**src/rtl/fifo_pkg.sv**
```systemverilog
// Shared types for the FIFO push-side arbiter: beat layout, last-flag position, arbiter states.
package fifo_pkg;

    localparam int DATA_WIDTH = 8;
    localparam int LAST_BIT   = DATA_WIDTH;

    typedef logic [DATA_WIDTH:0] beat_t;

    typedef enum logic {
        IDLE   = 1'b0,
        LOCKED = 1'b1
    } arb_state_e;

    function automatic int idx_width(input int n);
        return (n > 1) ? $clog2(n) : 1;
    endfunction

endpackage

```
**src/rtl/fifo_push_arbiter_rr_pick.sv**
```systemverilog
// Combinational round-robin picker: first valid requester searching upward from last_owner+1.
module rr_pick
    import fifo_pkg::*;
#(
    parameter int NUM_REQ = 4,
    parameter int IDW     = idx_width(NUM_REQ)
) (
    input  logic [NUM_REQ-1:0] req_i,
    input  logic [IDW-1:0]     last_owner_i,
    output logic [IDW-1:0]     idx_o,
    output logic               any_valid_o
);

    localparam logic [IDW:0] LAST_IDX  = (IDW+1)'(NUM_REQ - 1);
    localparam logic [IDW:0] NUM_REQ_W = (IDW+1)'(NUM_REQ);

    logic [IDW:0]         start;
    logic [NUM_REQ-1:0]   rot;
    logic [IDW:0]         offs;
    logic [IDW:0]         sum;
    logic [IDW:0]         wrapped;
    logic                 found;

    // Rotating the doubled vector puts the search start at bit 0, so a plain
    // lowest-set-bit encoder gives the round-robin offset.
    always_comb begin
        start = ({1'b0, last_owner_i} >= LAST_IDX) ? '0 : ({1'b0, last_owner_i} + 1'b1);
        rot   = NUM_REQ'({req_i, req_i} >> start);
        offs  = '0;
        found = 1'b0;
        for (int i = 0; i < NUM_REQ; i++) begin
            if (!found && rot[i]) begin
                offs  = (IDW+1)'(i);
                found = 1'b1;
            end
        end
        sum         = start + offs;
        wrapped     = (sum >= NUM_REQ_W) ? (sum - NUM_REQ_W) : sum;
        idx_o       = wrapped[IDW-1:0];
        any_valid_o = found;
    end

endmodule

```
**src/rtl/fifo_push_arbiter.sv**
```systemverilog
// Round-robin arbiter sharing one FIFO push port among NUM_REQ producers, locking
// the owner until a last-flagged beat or MAX_BURST beats have been pushed.
module fifo_push_arbiter
    import fifo_pkg::*;
#(
    parameter  int NUM_REQ   = 4,
    parameter  int MAX_BURST = 16,
    localparam int IDW       = idx_width(NUM_REQ)
) (
    input  logic                 clk,
    input  logic                 rst_n,
    input  logic [NUM_REQ-1:0]   req_valid_i,
    input  beat_t [NUM_REQ-1:0]  req_data_i,
    output logic [NUM_REQ-1:0]   req_grant_o,
    output logic                 push_valid_o,
    output beat_t                push_data_o,
    input  logic                 push_grant_i,
    output logic [IDW-1:0]       owner_o,
    output logic                 lock_o,
    output logic                 force_rel_o
);

    localparam logic [7:0]     BURST_LAST = 8'(MAX_BURST - 1);
    localparam logic [IDW-1:0] LAST_REQ   = IDW'(NUM_REQ - 1);

    arb_state_e     state_q, state_d;
    logic [IDW-1:0] owner_q, owner_d;
    logic [IDW-1:0] last_owner_q, last_owner_d;
    logic [7:0]     burst_cnt_q, burst_cnt_d;
    logic           force_rel_q, force_rel_d;

    logic [IDW-1:0] pick_idx;
    logic           any_valid;
    logic           sel_valid;
    beat_t          sel_data;
    logic           xfer;

    rr_pick #(
        .NUM_REQ (NUM_REQ),
        .IDW     (IDW)
    ) u_rr_pick (
        .req_i        (req_valid_i),
        .last_owner_i (last_owner_q),
        .idx_o        (pick_idx),
        .any_valid_o  (any_valid)
    );

    assign sel_valid = req_valid_i[owner_q];
    assign sel_data  = req_data_i[owner_q];

    always_comb begin
        state_d      = state_q;
        owner_d      = owner_q;
        last_owner_d = last_owner_q;
        burst_cnt_d  = burst_cnt_q;
        force_rel_d  = 1'b0;
        push_valid_o = 1'b0;
        push_data_o  = '0;
        req_grant_o  = '0;
        xfer         = 1'b0;

        case (state_q)
            IDLE: begin
                if (any_valid) begin
                    owner_d     = pick_idx;
                    burst_cnt_d = '0;
                    state_d     = LOCKED;
                end
            end
            LOCKED: begin
                push_valid_o         = sel_valid;
                push_data_o          = sel_data;
                xfer                 = sel_valid & push_grant_i;
                req_grant_o[owner_q] = xfer;
                if (xfer) begin
                    burst_cnt_d = burst_cnt_q + 8'd1;
                    // A last beat that also hits the burst limit is a normal release.
                    if (sel_data[LAST_BIT]) begin
                        state_d      = IDLE;
                        last_owner_d = owner_q;
                    end else if (burst_cnt_q == BURST_LAST) begin
                        state_d      = IDLE;
                        last_owner_d = owner_q;
                        force_rel_d  = 1'b1;
                    end
                end
            end
            default: begin
                state_d = IDLE;
            end
        endcase
    end

    always_ff @(posedge clk or negedge rst_n) begin
        if (!rst_n) begin
            state_q      <= IDLE;
            owner_q      <= '0;
            last_owner_q <= LAST_REQ;
            burst_cnt_q  <= '0;
            force_rel_q  <= 1'b0;
        end else begin
            state_q      <= state_d;
            owner_q      <= owner_d;
            last_owner_q <= last_owner_d;
            burst_cnt_q  <= burst_cnt_d;
            force_rel_q  <= force_rel_d;
        end
    end

    assign owner_o     = owner_q;
    assign lock_o      = (state_q == LOCKED);
    assign force_rel_o = force_rel_q;

endmodule

```
**config.mk**
```make
export PLATFORM = ihp-sg13g2
export DESIGN_NAME = fifo_push_arbiter
export DESIGN_NICKNAME = d
export VERILOG_FILES = /design/src/rtl/fifo_pkg.sv /design/src/rtl/fifo_push_arbiter_rr_pick.sv /design/src/rtl/fifo_push_arbiter.sv
export SDC_FILE = /design/constraint.sdc
export NUM_CORES = 1
export LEC_CHECK = 0
export BUFFER_PORTS_ARGS = -buffer_cell sg13g2_buf_2
export CAP_MARGIN = 20
export CORE_MARGIN = 30
export CORE_UTILIZATION = 44
export CTS_CLUSTER_DIAMETER = 30
export DETAILED_ROUTE_END_ITERATION = 8
export PLACE_DENSITY = 0.77
export SLEW_MARGIN = 20
export SYNTH_ARGS = -nofsm -noshare
export SYNTH_HDL_FRONTEND = slang
export SYNTH_HIERARCHICAL = 1
export SYNTH_SLANG_ARGS = --single-unit
```
**constraint.sdc**
```tcl
create_clock -name clk -period 1.02 [get_ports clk]
set_input_delay 0.051 -clock clk [delete_from_list [all_inputs] [get_ports clk]]
set_output_delay 0.051 -clock clk [all_outputs]
set_load 0.02 [all_outputs]
```
== Word level (Yosys, flattened, before mapping) ==
Cells that the tools add are included.
Word-level totals
  logic and storage cells: 63
  bits in registers: 14
  bits of input ports: 43
Cells by class
  reduce and logical (&&, ||, !) cells: 11
  eq/ne operators: 3
  bitwise logic cells: 3
  magnitude comparators: 4
  add/subtract/negate cells: 4
  shift operators: 1
  mux-type cells: 32
Operator list (number)
  binary-select mux 9 bit (select 2 bit): 1
  2-to-1 mux 9 bit: 2
  2-to-1 mux 1 bit: 16
  2-to-1 mux 8 bit: 2
  case mux 8 bit (2 select lines): 1
  2-to-1 mux 2 bit: 5
  adder 8 x 1 -> 8 bit (second input constant): 1
  == test 8 x 4 -> 1 bit (second input constant): 1
  right shift 8 x 3 -> 4 bit: 1
  AND 4 bit: 1
  logical AND 1 bit: 4
  2-to-1 mux 4 bit: 1
  AND reduction 2 bit: 2
  adder 2 x 1 -> 3 bit (second input constant): 1
  adder 3 x 2 -> 3 bit: 1
  greater-or-equal comparator 3 bit (second input constant): 1
  zero test 1 bit: 3
  < comparator 2 x 3 -> 1 bit (second input constant): 1
  2-to-1 mux 3 bit: 1
  AND reduction 3 bit: 1
  binary-select mux 1 bit (select 2 bit): 1
  demux 1 bit (select 2 bit): 1
  greater-or-equal comparator 2 x 1 -> 1 bit (second input constant): 1
  greater-or-equal comparator 2 bit (second input constant): 1
  7 further kinds: 7

== Depth between registers and ports, before layout ==
Gate-level depths: netlist of run 1.
  depth after elaboration: 16
  depth in mapped cells: 6
  gate-level depth less buffers: 5

== Hierarchy ==
Netlist of run 1, hierarchy kept.
By module, submodules not included
  fifo_push_arbiter: times used 1, area an instance 1948.7 µm², cells an instance 105
  rr_pick: times used 1, area an instance 174.2 µm², cells an instance 17

== Worst setup path after synthesis of run 1 ==
OpenSTA, ideal clock, no wires.
  path type: register -> register
  start point: reg owner_q[0] (netlist: owner_o[0])
  end point: reg burst_cnt_q[1]
  slack: -46 ps
  arrival: 945 ps
  stages on the path, launching flop included: 6
  library setup time: 122 ps
  period minus slack after synthesis: 1066 ps
  path through: dfrbpq_1 -> buf_16 -> mux4_1 -> buf_8 -> nand3_1 -> mux2_1
On the way
  word-level cells in the longest chain between the ends: 5
RTL lines
  start: declaration: line fifo_push_arbiter.sv:27  | logic [IDW-1:0] owner_q, owner_d;
  start signal: assignment: line fifo_push_arbiter.sv:103  | owner_q <= owner_d;
  binary-select mux 1 bit (select 2 bit): line fifo_push_arbiter.sv:48  | assign sel_valid = req_valid_i[owner_q];
  2-to-1 mux 1 bit (implied by the code): line fifo_push_arbiter.sv:48
  AND 1 bit: line fifo_push_arbiter.sv:73  | xfer = sel_valid & push_grant_i;
  != test 2 x 1 -> 1 bit (no line)
  AND reduction 2 bit (no line)
  end signal: assignment: line fifo_push_arbiter.sv:105  | burst_cnt_q <= burst_cnt_d;
  end: declaration: line fifo_push_arbiter.sv:29  | logic [7:0] burst_cnt_q, burst_cnt_d;
No other way between the ends. The select of a mux whose other input is x is not followed.
A chain may end at the register's enable or synchronous reset.

== Final worst setup path of run 1 ==
  start point: reg owner_q[0] (netlist: owner_o[0])
  end point: reg last_owner_q[0]
On the way
  word-level cells in the longest chain between the ends: 4
  elaborated cells between the ends (all ways): 9
  those cells by class: mux (6); bitwise (1); reduce/logical (2)
RTL lines
  binary-select mux 9 bit (select 2 bit) or binary-select mux 1 bit (select 2 bit) (tied branches): line fifo_push_arbiter.sv:49, fifo_push_arbiter.sv:48
  2-to-1 mux 9 bit (implied by the code) or 2-to-1 mux 1 bit (tied branches): line fifo_push_arbiter.sv:49, fifo_push_arbiter.sv:48
  nonzero test 2 bit (no line) or AND 1 bit (tied branches)
  AND reduction 3 bit (no line)
  end signal: assignment: line fifo_push_arbiter.sv:104  | last_owner_q <= last_owner_d;
  end: declaration: line fifo_push_arbiter.sv:28  | logic [IDW-1:0] last_owner_q, last_owner_d;
Parallel ways exist; a longest one is shown, timed or not. The select of a mux whose other input is x is not followed.

==> results of run 1 <==
## cells in the mapped netlist (all sizes together)
library cell  instances  share of area, %
mux4                 10                18
o21ai                 3               1.3
a221oi                6               4.1
dfrbpq               14                32
nor2                  3               1.0
and3                  3               1.8
or2                   1              0.43
nand2b                2              0.85
buf                   9               6.0
nand2                 1              0.34
inv                  15               4.4
and2                 23               9.8
a21o                  2               1.2
nor4                  1              0.51
nor2b                 2              0.85
mux2                  9               7.7
a21oi                 5               2.1
nand3b                1              0.60
nand3                 3               1.3
and4                  4               2.7
nand4                 4               2.1
xnor2                 1              0.68
## state kept, by name (all words and copies together) (netlist names)
signal        count
burst_cnt_q       8
last_owner_q      2
owner_o           2
force_rel_o       1
lock_o            1
## power groups by stage
stage	registers, W	logic, W	clock network [W]
2_1_floorplan	0.00105	0.00125	0
3_3_place_gp	0.00104	0.00167	0
3_5_place_dp	0.00106	0.00173	0
4_1_cts	0.00104	0.00206	0.000180
5_1_grt	0.00105	0.00234	0.000197
6_report	0.00104	0.00222	0.000178
## how the worst max path moves through the flow
stage | startpoint | slack, ps | endpoint | depth (start not counted)
after CTS | owner_o[0]$_DFFE_PN0P_ | -60 | last_owner_q[0]$_DFFE_PN1P_ | 6
after global placement | owner_o[0]$_DFFE_PN0P_ | 60 | burst_cnt_q[3]$_DFFE_PN0P_ | 4
after floorplan | owner_o[0]$_DFFE_PN0P_ | 6 | burst_cnt_q[7]$_DFFE_PN0P_ | 5
after detailed placement | owner_o[0]$_DFFE_PN0P_ | -140 | push_data_o[3] | 5
after global routing | owner_o[0]$_DFFE_PN0P_ | -120 | push_valid_o | 5
final | owner_o[0]$_DFFE_PN0P_ | -80 | last_owner_q[0]$_DFFE_PN1P_ | 6
## layout make-up
cell class	instances	area [um^2]
clock buffers	4	34.5
fillers	223	1700
inverters	15	92.5
multi-input cells	84	1220
flip-flops and latches	14	688
repair buffers	88	962
## logic make-up after synthesis
| kind of cell | count (synthesis) | share of synthesized area (%) |
|---|---|---|
| xor+xnor | 1 | 0.684 |
| flops | 14 | 32.3 |
| buf+inv | 24 | 10.3 |
| compound gates | 16 | 8.72 |
| mux | 19 | 25.6 |
| simple gates | 48 | 22.3 |
## metal layers
metal   vias to the layer above  GRT usage [%]  share of wire [%]
Metal1                      626              -                  -
Metal2                      561           17.0                 65
Metal3                       51           5.69                 30
Metal4                        0              0                4.9
Metal5                        -              0                  0
## per-stage QoR
step                      power [W]  setup slack (ps)  util, %  instance area (um^2)
after global routing        0.00359              -125     63.8                  3000
final                       0.00344             -77.6     63.8                  3000
after detailed placement    0.00278              -145     57.1                  2690
after global placement      0.00272              58.9     56.9                  2680
after CTS                   0.00328             -60.1     62.5                  2940
after floorplan             0.00230              6.13        -                  2120
## timing repair
| action | CTS | global route |
|---|---|---|
| endpoints found under the setup margin | 15 | 26 |
| endpoints found under the hold margin | 0 | 0 |
| pin swaps | 5 | 1 |
| gates resized for setup | 18 | 8 |
| setup buffers | 13 | 2 |
==> implementation parameters, run 1 <==
Parameter                              Value

Finish
  Antenna diode instance count    0
  Nets    roughly 250
  Area growth, synth to finish    41.3%
  Ratio of cells with drive above 1 in the final layout    38.5%
  Highest-count cells in the layout ignoring fill and taps    buf_2, and2_1, buf_1
  Final cell count without fillers    205
  Most common cell after layout, fill and taps aside    buf_2

Critical path
  Worst reg2reg setup slack    -80 ps
  Count of cells along the worst register-to-register path    6
  Startpoint type of the worst setup path    flop
  Sequence of cells on the critical path    mux4_1, buf_2, buf_8, buf_8, and3_1, a221oi_1
  CP bufs+invs    3
  Worst reg2reg path startpoint    owner_o[0]$_DFFE_PN0P_
  Endpoint of the worst-slack reg-to-reg timing path    last_owner_q[0]$_DFFE_PN1P_
  Cell family with most CP delay    multiplexers
  Worst Path Arrival    1130 ps
  Critical Path Max Stage Delay    260 ps
  Most Frequent Cell on Critical Path    buf_8
  Highest net fanout along the worst path    3
  Crit path required time    1050 ps
  CP endpoint kind    flop
  Path type of the worst setup path    reg -> reg
  Critical path's slowest cell    mux4_1

Timing
  Clock skew after layout    2.14 ps
  Total negative slack for setup checks    -875 ps
  Number of max-fanout violations in the final report    0
  Number of setup violations in the final report    22
  Worst hold slack    135 ps
  Final critical delay including setup and external delays    1100 ps
  Fin. Hold Viols    0
  Final Slew Violations    0
  Final critical-path setup slack    -77.6 ps
  Max Freq    ~0.91 GHz
  Unrepaired setup endpoints after global routing    true
  Post-route clock period utilization    108%
  Tightest slew margin relative to the limit    87.4%
  Worst-Margin Slew    316 ps

Drt
  Remaining design rule violation count    0
  DRT iter0 DRCs    56
  Vias per cell    6.04
  Metal2 Routed Length    4.22 mm
  First-pass DRT Iterations    4
  Metal3 wire length    1.91 mm
  Total length of routed wires    6.44 mm
  Via total after detailed routing    1,238
  Total length of routed Metal4 wires    315 um
  Post-route ant nets    0
  Wire length per cell after detailed routing    31.4 um

Power
  Maximum resistive drop on vdd    8.53 mV
  Combinational share of power    64.7%
  Power Dens Cells    1150 nW/um^2
  Switching part of the total power    32.5%
  Cell-internal power    0.00232 W
  Pleak    135 nW
  Sequential cell fraction of total power    30.1%
  Switching component of the power    roughly 0.0011 W
  Clock power frac    5.2%

Floorplanning
  Number of core rows    18
  Die extent in x    129 um
  Die H    129 um
  Boundary Pins    61
  DIE AREA    about 17,000 um^2
  Number of well taps    0
  Initial standard-cell utilization of the core    45.1%
  Core region area    4700 um^2

Global route
  Residual overflow from global routing    0
  Tot GR Track Use    5.33%
  Initial antenna violation count    0
  Wire length of the first global-routing pass    ~9.4 mm
  Number of global-route vias before repair    1,254
  Pin count of the biggest net entering global routing    9

Clock tree
  Hold buffer count at CTS    0
  # H-tree levels    1
  CTS clock-pin slew for the worst setup and hold paths    80 ps
  Total number of clock tree sinks    14
  Number of buffers created by CTS    3
  Insertion delay of the later-clocked pin in the worst-skew pair    180 ps
  Root Buffer Master    buf_2
  Clock tree from TritonCTS    built
  Max Root-Sink Buffers    2

Status
  Run status    finished, violations left
  Violated checks    negative setup slack

Synthesis
  Number of nets in the synthesized netlist    ~170
  Warning count from the yosys run    4
  Share of the yosys chip area belonging to registers    32.3%
  Number of register bits inferred by synthesis    14
  Netlist Area Pre-Place    about 2100 um^2
  Post-synthesis area per instance    17.4 um^2
  Yosys cell types    26
  Post-Syn Instances    about 120

Placed design
  Final weighted congestion of routability-driven global placement    0.500
  Input/output buffers    60
  Cell count after placement    around 190
  Half-perimeter wire length after placement    5.35 mm

Job
  Max-cap violation count    0

Worst hold path
  Worst hold-check path type    in -> async
Power figures use the tool's default switching activity.
==> inputs of run 2 (changes only) <==
- ABC_AREA: not set -> 1
- CAP_MARGIN: 20 -> not set
- CORE_UTILIZATION: 44 -> 46
- clock period: 1.02 -> 0.9 ns (I/O delays scaled with it)
==> run 2 against run 1 <==
  * The run still ends with negative setup slack unresolved
  * Non-clock buffer count up 46
  * Flip-flop and latch count unchanged
  * Via count is 61% higher
  * First-iteration DRC count rose to 2.6 times the previous value
  * Sequential share of layout area is 5.7 points lower
  * Clock skew up 3.0 ps
  * Utilization increased by 12 points
  * Critical path type is now reg -> out
  * Largest power group unchanged
==> implementation parameters, run 2 <==
Parameter                              Value

Global route
  Pin count of the biggest net entering global routing    9 (unchanged)
  Tot GR Track Use    5.66% (+0.33 points)
  Wire length of the first global-routing pass    11.5 mm (+23%)
  Residual overflow from global routing    0 (unchanged)
  Number of global-route vias before repair    1,790 (+43%)
  Initial antenna violation count    0 (unchanged)

Clock tree
  # H-tree levels    1 (unchanged)
  Root Buffer Master    buf_4
  Max Root-Sink Buffers    2 (unchanged)
  Clock tree from TritonCTS    built
  Insertion delay of the later-clocked pin in the worst-skew pair    180 ps (about the same)
  Hold buffer count at CTS    0 (unchanged)
  Number of buffers created by CTS    3 (unchanged)
  Total number of clock tree sinks    14 (unchanged)
  CTS clock-pin slew for the worst setup and hold paths    50 ps (-30 ps)

Critical path
  CP endpoint kind    output port
  CP bufs+invs    4 (+1)
  Worst reg2reg setup slack    -370 ps (-290 ps)
  Path type of the worst setup path    reg -> out
  Worst Path Arrival    1230 ps (+100 ps)
  Critical path's slowest cell    dfrbpq_2
  Highest net fanout along the worst path    7 (+4)
  Endpoint of the worst-slack reg-to-reg timing path    owner_o[0]$_DFFE_PN0P_
  Sequence of cells on the critical path    buf_1, nand2_2, nor2b_2, nor2_2, nand2_2, nand3_1, buf_2, buf_2, nor2_2, buf_2
  Count of cells along the worst register-to-register path    11 (+5)
  Crit path required time    850 ps (-200 ps)
  Startpoint type of the worst setup path    flop
  Cell family with most CP delay    buffers and inverters
  Worst reg2reg path startpoint    last_owner_q[0]$_DFFE_PN1P_
  Critical Path Max Stage Delay    240 ps (-20 ps)
  Most Frequent Cell on Critical Path    buf_2

Synthesis
  Post-synth top flop    dfrbpq_1
  Post-synthesis simple-gate area fraction    48.1% (+26 points)
  Xor-xnor portion of the synthesized cell area    1.74% (+1.1 points)
  Fraction of synthesized cell area taken by the top area cell type    27.4% (-4.9 points)
  Yosys cell types    23 (-12%)
  Most common cell in the synthesized netlist    nand2_1
  Cell taking the most area after synthesis    dfrbpq_1
  Netlist Area Pre-Place    2500 um^2 (+18%)
  Post-Syn Instances    224 (+84%)
  Most common library cells after synthesis    nand2_1, inv_1, nand3_1
  Number of register bits inferred by synthesis    14 (unchanged)
  Synthesized-area fraction occupied by ao, oa, aoi and oai cells    12.4% (+3.7 points)
  Post-synthesis area per instance    11.2 um^2 (-36%)
  Share of the yosys chip area belonging to registers    27.4% (-4.9 points)
  Number of nets in the synthesized netlist    267 (+62%)
  Leading cell types by total area after synthesis    dfrbpq_1, nand2_1, a22oi_1, nand3_1, nand2_2
  Mux cell area share after synthesis    0% (-26 points)
  Dominant combinational cell family by area after synthesis    simple AND/OR/NAND/NOR gates
  Warning count from the yosys run    4 (unchanged)

Floorplanning
  Initial standard-cell utilization of the core    47.5% (+2.3 points)
  Boundary Pins    61 (unchanged)
  Number of core rows    19 (+1)
  DIE AREA    17,900 um^2 (+6.8%)
  Number of well taps    0 (unchanged)
  Die H    134 um (+3.3%)
  Core region area    5270 um^2 (+12%)
  Die extent in x    134 um (+3.3%)

Drt
  DRT iter0 DRCs    145 (+160%)
  Wire length per cell after detailed routing    24.4 um (-22%)
  Metal2 Routed Length    4.64 mm (+10%)
  Vias per cell    5.61 (-7.0%)
  Top Metal Used    Metal4
  Remaining design rule violation count    0 (unchanged)
  Total length of routed Metal4 wires    430 um (+37%)
  Post-route ant nets    0 (unchanged)
  Metal3 wire length    3.60 mm (+88%)
  Total length of routed wires    8.67 mm (+35%)
  First-pass DRT Iterations    4 (unchanged)
  Via total after detailed routing    1,993 (+61%)

Finish
  Highest-count cells in the layout ignoring fill and taps    buf_2, nand2_1, buf_1
  Number of flip-flops in the largest register    8 (unchanged)
  Area growth, synth to finish    60.4%
  Top reg by flops    burst_cnt_q
  Antenna diode instance count    0 (unchanged)
  Filler cell count    234 (+4.9%)
  Area taken by flip-flops and latches    691 um^2 (+0.53%)
  Most common cell after layout, fill and taps aside    buf_2
  Nets    400 (+61%)
  Post-route cell area    4020 um^2 (+34%)
  Combined area of the multi-input logic cells    1690 um^2 (+38%)
  Final cell count without fillers    355 (+73%)
  Ratio of cells with drive above 1 in the final layout    45.9% (+7.4 points)

Status
  Run status    finished, violations left
  Violated checks    negative setup slack

Worst hold path
  Worst hold-check path type    in -> async

Placed design
  Placed instance area    3400 um^2 (+27%)
  Half-perimeter wire length after placement    5.96 mm (+11%)
  Cell count after placement    331 (+76%)
  Input/output buffers    60 (unchanged)
  Final weighted congestion of routability-driven global placement    0.580 (+16%)

Timing
  Final Slew Violations    0 (unchanged)
  Final critical-path setup slack    -379 ps (-301 ps)
  Final critical delay including setup and external delays    between 1000 and 1500 ps
  Clock skew after layout    5.14 ps (+3.00 ps)
  Number of setup violations in the final report    28 (+27%)
  Tightest slew margin relative to the limit    92.1% (+4.7 points)
  Number of max-fanout violations in the final report    0 (unchanged)
  Worst-Margin Slew    199 ps (-117 ps)
  Post-route clock period utilization    142%
  Fin. Hold Viols    0 (unchanged)
  Unrepaired setup endpoints after global routing    true
  Max Freq    0.782 GHz

Power
  Power Dens Cells    1410 nW/um^2 (+23%)
  Maximum resistive drop on vdd    15.8 mV (+85%)
  Pleak    117 nW (-14%)

Job
  Max-cap violation count    0 (unchanged)
-- run 2: cell count changes after synthesis, sizes merged, moves of 4 or more --
cell and change:
a221oi -6, a22oi +17, mux2 -9, a21oi +7
inv +11, nor2 +15, nand2 +89, nor3 +7
mux4 -10, and2 -23, nand3 +15, and4 -4
-- run 2: kinds of logic (layout without fill, tap and decap cells) --
logic type / after synthesis / after routing
AOI/OAI and AO/OA: 31 / 31
xor gates and xnor gates: 3 / 3
buffers and inverters: 32 / 163
DFF: 14 / 14
and+or+nand+nor: 144 / 144
-- run 2: per-stage QoR --
stage	power, W	hold slack, ps	utilization [%]	setup WS, ps	TNS (ps)
after global placement	0.00408	281	64.5	-292	-3890
final	0.00565	120	76.2	-379	-7930
after floorplan	0.00313	142	-	-224	-2300
after detailed placement	0.00414	290	64.5	-329	-4270
after CTS	0.00489	119	71.1	-318	-6100
after global routing	0.00598	121	76.2	-480	-10080
-- run 2: area by class of cell --
type | instances | share of cell area (%)
clock buffer | 3 | 1.08
inverter | 26 | 4.83
multi-input combinational | 178 | 42.1
timing repair buffer | 134 | 34.7
sequential | 14 | 17.2
-- run 2: how the worst max path moves through the flow --
stage | start | end | slack (ps) | cells after the start
finish | owner_o[1]$_DFFE_PN0P_ | req_grant_o[3] | -380 | 10
global route | last_owner_q[0]$_DFFE_PN1P_ | owner_o[0]$_DFFE_PN0P_ | -480 | 11
CTS | last_owner_q[0]$_DFFE_PN1P_ | burst_cnt_q[4]$_DFFE_PN0P_ | -320 | 10
detailed placement | last_owner_q[0]$_DFFE_PN1P_ | burst_cnt_q[3]$_DFFE_PN0P_ | -330 | 12
global placement | last_owner_q[1]$_DFFE_PN1P_ | burst_cnt_q[4]$_DFFE_PN0P_ | -290 | 10
floorplan | last_owner_q[0]$_DFFE_PN1P_ | burst_cnt_q[4]$_DFFE_PN0P_ | -220 | 11
-- run 2: timing repair --
item                                    CTS  global route
setup buffers                            17            10
endpoints found under the setup margin   28            28
pin swaps                                14            23
resized for setup                        33            46
-- run 2: routing by layer --
layer / vias up / GRT usage, %
Metal1: 1004 / -
Metal2: 920 / 15.3
Metal3: 69 / 8.18
Metal4: 0 / 0
Metal5: - / 0
-- run 2: power breakdown --
part           switching, W  total [W]  internal (W)
clock              0.000136   0.000259      0.000123
sequential         0.000119    0.00122       0.00110
combinational       0.00224    0.00416       0.00192
total               0.00250    0.00565       0.00315
-- run 2: worst register-to-register path, delay by kind of cell, from the launching register on --
family,cells,stage delay [ps]
AND/OR/NAND/NOR,6,390
XOR/XNOR,2,350
flip-flops,1,200
buffers and inverters,2,120
AO/OA/AOI/OAI,1,70
==> inputs of run 3 (changes only) <==
- ABC_AREA: 1 -> 0
- CORE_UTILIZATION: 46 -> 44
- HOLD_SLACK_MARGIN: not set -> 0.02
==> run 3 against run 2 <==
  * Critical path depth down 5
  * Combinational power fell by 43%
  * The flow still finishes with violations (negative setup slack)
  * Clock skew is 4.8 ps lower
  * Global-route usage decreased by 0.32 points
  * Utilization down 11 points
  * Critical path type unchanged
  * Worst hold slack worse by 8.1 ps
  * Sequential share of layout area increased by 5.6 points
  * Highest routed layer unchanged
==> implementation parameters, run 3 (same netlist as run 1, synthesis figures left out) <==
Parameter                              Value

Status
  Run status    finished, violations left
  Violated checks    negative setup slack

Timing
  Fin. Hold Viols    0 (unchanged)
  Final Slew Violations    0 (unchanged)
  Clock skew after layout    0.308 ps (-4.83 ps)
  Max Freq    0.909 GHz (+16%)
  Worst hold slack    111 ps (-8.09 ps)
  Final critical delay including setup and external delays    1100 ps (-179 ps)
  Unrepaired setup endpoints after global routing    true
  Tightest slew margin relative to the limit    93.0% (+0.98 points)
  Number of setup violations in the final report    26 (-7.1%)
  Post-route clock period utilization    122% (-20 points)
  Worst-Margin Slew    175 ps (-24.6 ps)
  Final critical-path setup slack    -200 ps (+179 ps)
  Number of max-fanout violations in the final report    0 (unchanged)
  Total negative slack for setup checks    -3580 ps (+4360 ps)

Clock tree
  Number of buffers created by CTS    3 (unchanged)
  Total number of clock tree sinks    14 (unchanged)
  # H-tree levels    1 (unchanged)
  Root Buffer Master    buf_2
  CTS clock-pin slew for the worst setup and hold paths    80 ps (+30 ps)
  Insertion delay of the later-clocked pin in the worst-skew pair    180 ps (about the same)
  Max Root-Sink Buffers    2 (unchanged)
  Clock tree from TritonCTS    built

Floorplanning
  DIE AREA    16,800 um^2 (-6.4%)
  Die H    129 um (-3.2%)
  Number of core rows    18 (-1)
  Number of well taps    0 (unchanged)
  Die extent in x    129 um (-3.2%)
  Initial standard-cell utilization of the core    45.1% (-2.3 points)
  Core region area    4700 um^2 (-11%)
  Boundary Pins    61 (unchanged)

Global route
  Wire length of the first global-routing pass    9.34 mm (-19%)
  Initial antenna violation count    0 (unchanged)
  Residual overflow from global routing    0 (unchanged)
  Number of global-route vias before repair    1,285 (-28%)
  Pin count of the biggest net entering global routing    9 (unchanged)
  Tot GR Track Use    5.33% (-0.32 points)

Critical path
  Cell family with most CP delay    simple AND/OR/NAND/NOR gates
  Critical Path Max Stage Delay    230 ps (about the same)
  Highest net fanout along the worst path    3 (-4)
  Worst Path Arrival    1050 ps (-180 ps)
  Path type of the worst setup path    reg -> out
  Crit path required time    850 ps (about the same)
  Worst reg2reg setup slack    -170 ps (+200 ps)
  Startpoint type of the worst setup path    flop
  CP bufs+invs    2 (-2)
  Sequence of cells on the critical path    mux4_1, buf_2, and3_1, and2_2, buf_8
  Critical path's slowest cell    mux4_1
  Worst reg2reg path startpoint    owner_o[0]$_DFFE_PN0P_
  Count of cells along the worst register-to-register path    5 (-6)
  CP endpoint kind    output port
  Endpoint of the worst-slack reg-to-reg timing path    burst_cnt_q[7]$_DFFE_PN0P_

Drt
  Vias per cell    5.95 (+6.1%)
  Wire length per cell after detailed routing    30.4 um (+25%)
  DRT iter0 DRCs    65 (-55%)
  Remaining design rule violation count    0 (unchanged)
  Total length of routed wires    6.60 mm (-24%)
  First-pass DRT Iterations    4 (unchanged)
  Post-route ant nets    0 (unchanged)
  Via total after detailed routing    1,292 (-35%)

Power
  Maximum resistive drop on vdd    8.83 mV (-44%)
  Post-layout power    0.00374 W (-34%)
  Power Dens Cells    1230 nW/um^2 (-13%)
  Pleak    129 nW (+10%)

Finish
  Top reg by flops    burst_cnt_q
  Final cell count without fillers    217 (-39%)
  Highest-count cells in the layout ignoring fill and taps    buf_2, buf_1, and2_1
  Area growth, synth to finish    43.8%
  Number of flip-flops in the largest register    8 (unchanged)
  Ratio of cells with drive above 1 in the final layout    40.6% (-5.4 points)
  Most common cell after layout, fill and taps aside    buf_2
  Antenna diode instance count    0 (unchanged)
  Nets    261 (-35%)

Placed design
  Setup slack at placement    -60.2 ps (+268 ps)
  Cell count after placement    209 (-37%)
  Input/output buffers    60 (unchanged)
  Half-perimeter wire length after placement    5.48 mm (-8.0%)
  Final weighted congestion of routability-driven global placement    0.511 (-12%)

Job
  Max-cap violation count    0 (unchanged)

Worst hold path
  Worst hold-check path type    in -> async
## run 3: cell count changes in the layout (fill, tap and decap cells not counted), moves of 10 or more
| cell | before | now |
|---|---|---|
| nand2_1 | 56 | 1 |
| buf_1 | 44 | 27 |
| nor2_2 | 14 | 0 |
| and2_1 | 0 | 21 |
| nand3_1 | 18 | 3 |
| nand2_2 | 34 | 0 |
| mux4_1 | 0 | 10 |
| a22oi_1 | 17 | 0 |
## run 3: area by class of cell
cell class	instances	area [um^2]
Inverter	15	96.2
Fill cell	233	1650
Clock buffer	4	34.5
Sequential cell	14	695
Multi-Input combinational cell	84	1220
Timing Repair Buffer	100	1010
## run 3: per-stage QoR
step	instance area [um^2]	utilization (%)
2_1_floorplan	2120	-
3_3_place_gp	2820	60.0
3_5_place_dp	2820	60.0
4_1_cts	3030	64.5
5_1_grt	3050	64.9
6_report	3050	64.9
## run 3: timing repair
action,in CTS,in global routing
setup buffers,3,1
resized for setup,20,6
hold buffers,0,0
endpoints found under the setup margin,25,27
pin swaps,4,1
## run 3: metal layers
| metal | track usage, % | vias up | wire length (um) |
|---|---|---|---|
| Metal1 | - | 652 | - |
| Metal2 | 16.5 | 591 | 4230 |
| Metal3 | 6.04 | 49 | 1960 |
| Metal4 | 0.0854 | 0 | 409 |
| Metal5 | 0 | - | 0 |
## run 3: how the worst max path moves through the flow
stage,cells after the start,start,endpoint
after floorplan,5,owner_o[0]$_DFFE_PN0P_,burst_cnt_q[7]$_DFFE_PN0P_
after CTS,5,owner_o[0]$_DFFE_PN0P_,push_data_o[6]
after global routing,5,owner_o[0]$_DFFE_PN0P_,req_grant_o[3]
final,5,owner_o[0]$_DFFE_PN0P_,req_grant_o[3]
after detailed placement,5,owner_o[1]$_DFFE_PN0P_,push_data_o[3]
after global placement,4,owner_o[0]$_DFFE_PN0P_,burst_cnt_q[3]$_DFFE_PN0P_
## run 3: power breakdown
| part | switching [W] | internal, W | total [W] |
|---|---|---|---|
| Combinational | 0.00105 | 0.00133 | 0.00238 |
| Sequential | 0.0000804 | 0.00108 | 0.00116 |
| Clock | 0.000128 | 0.0000796 | 0.000208 |
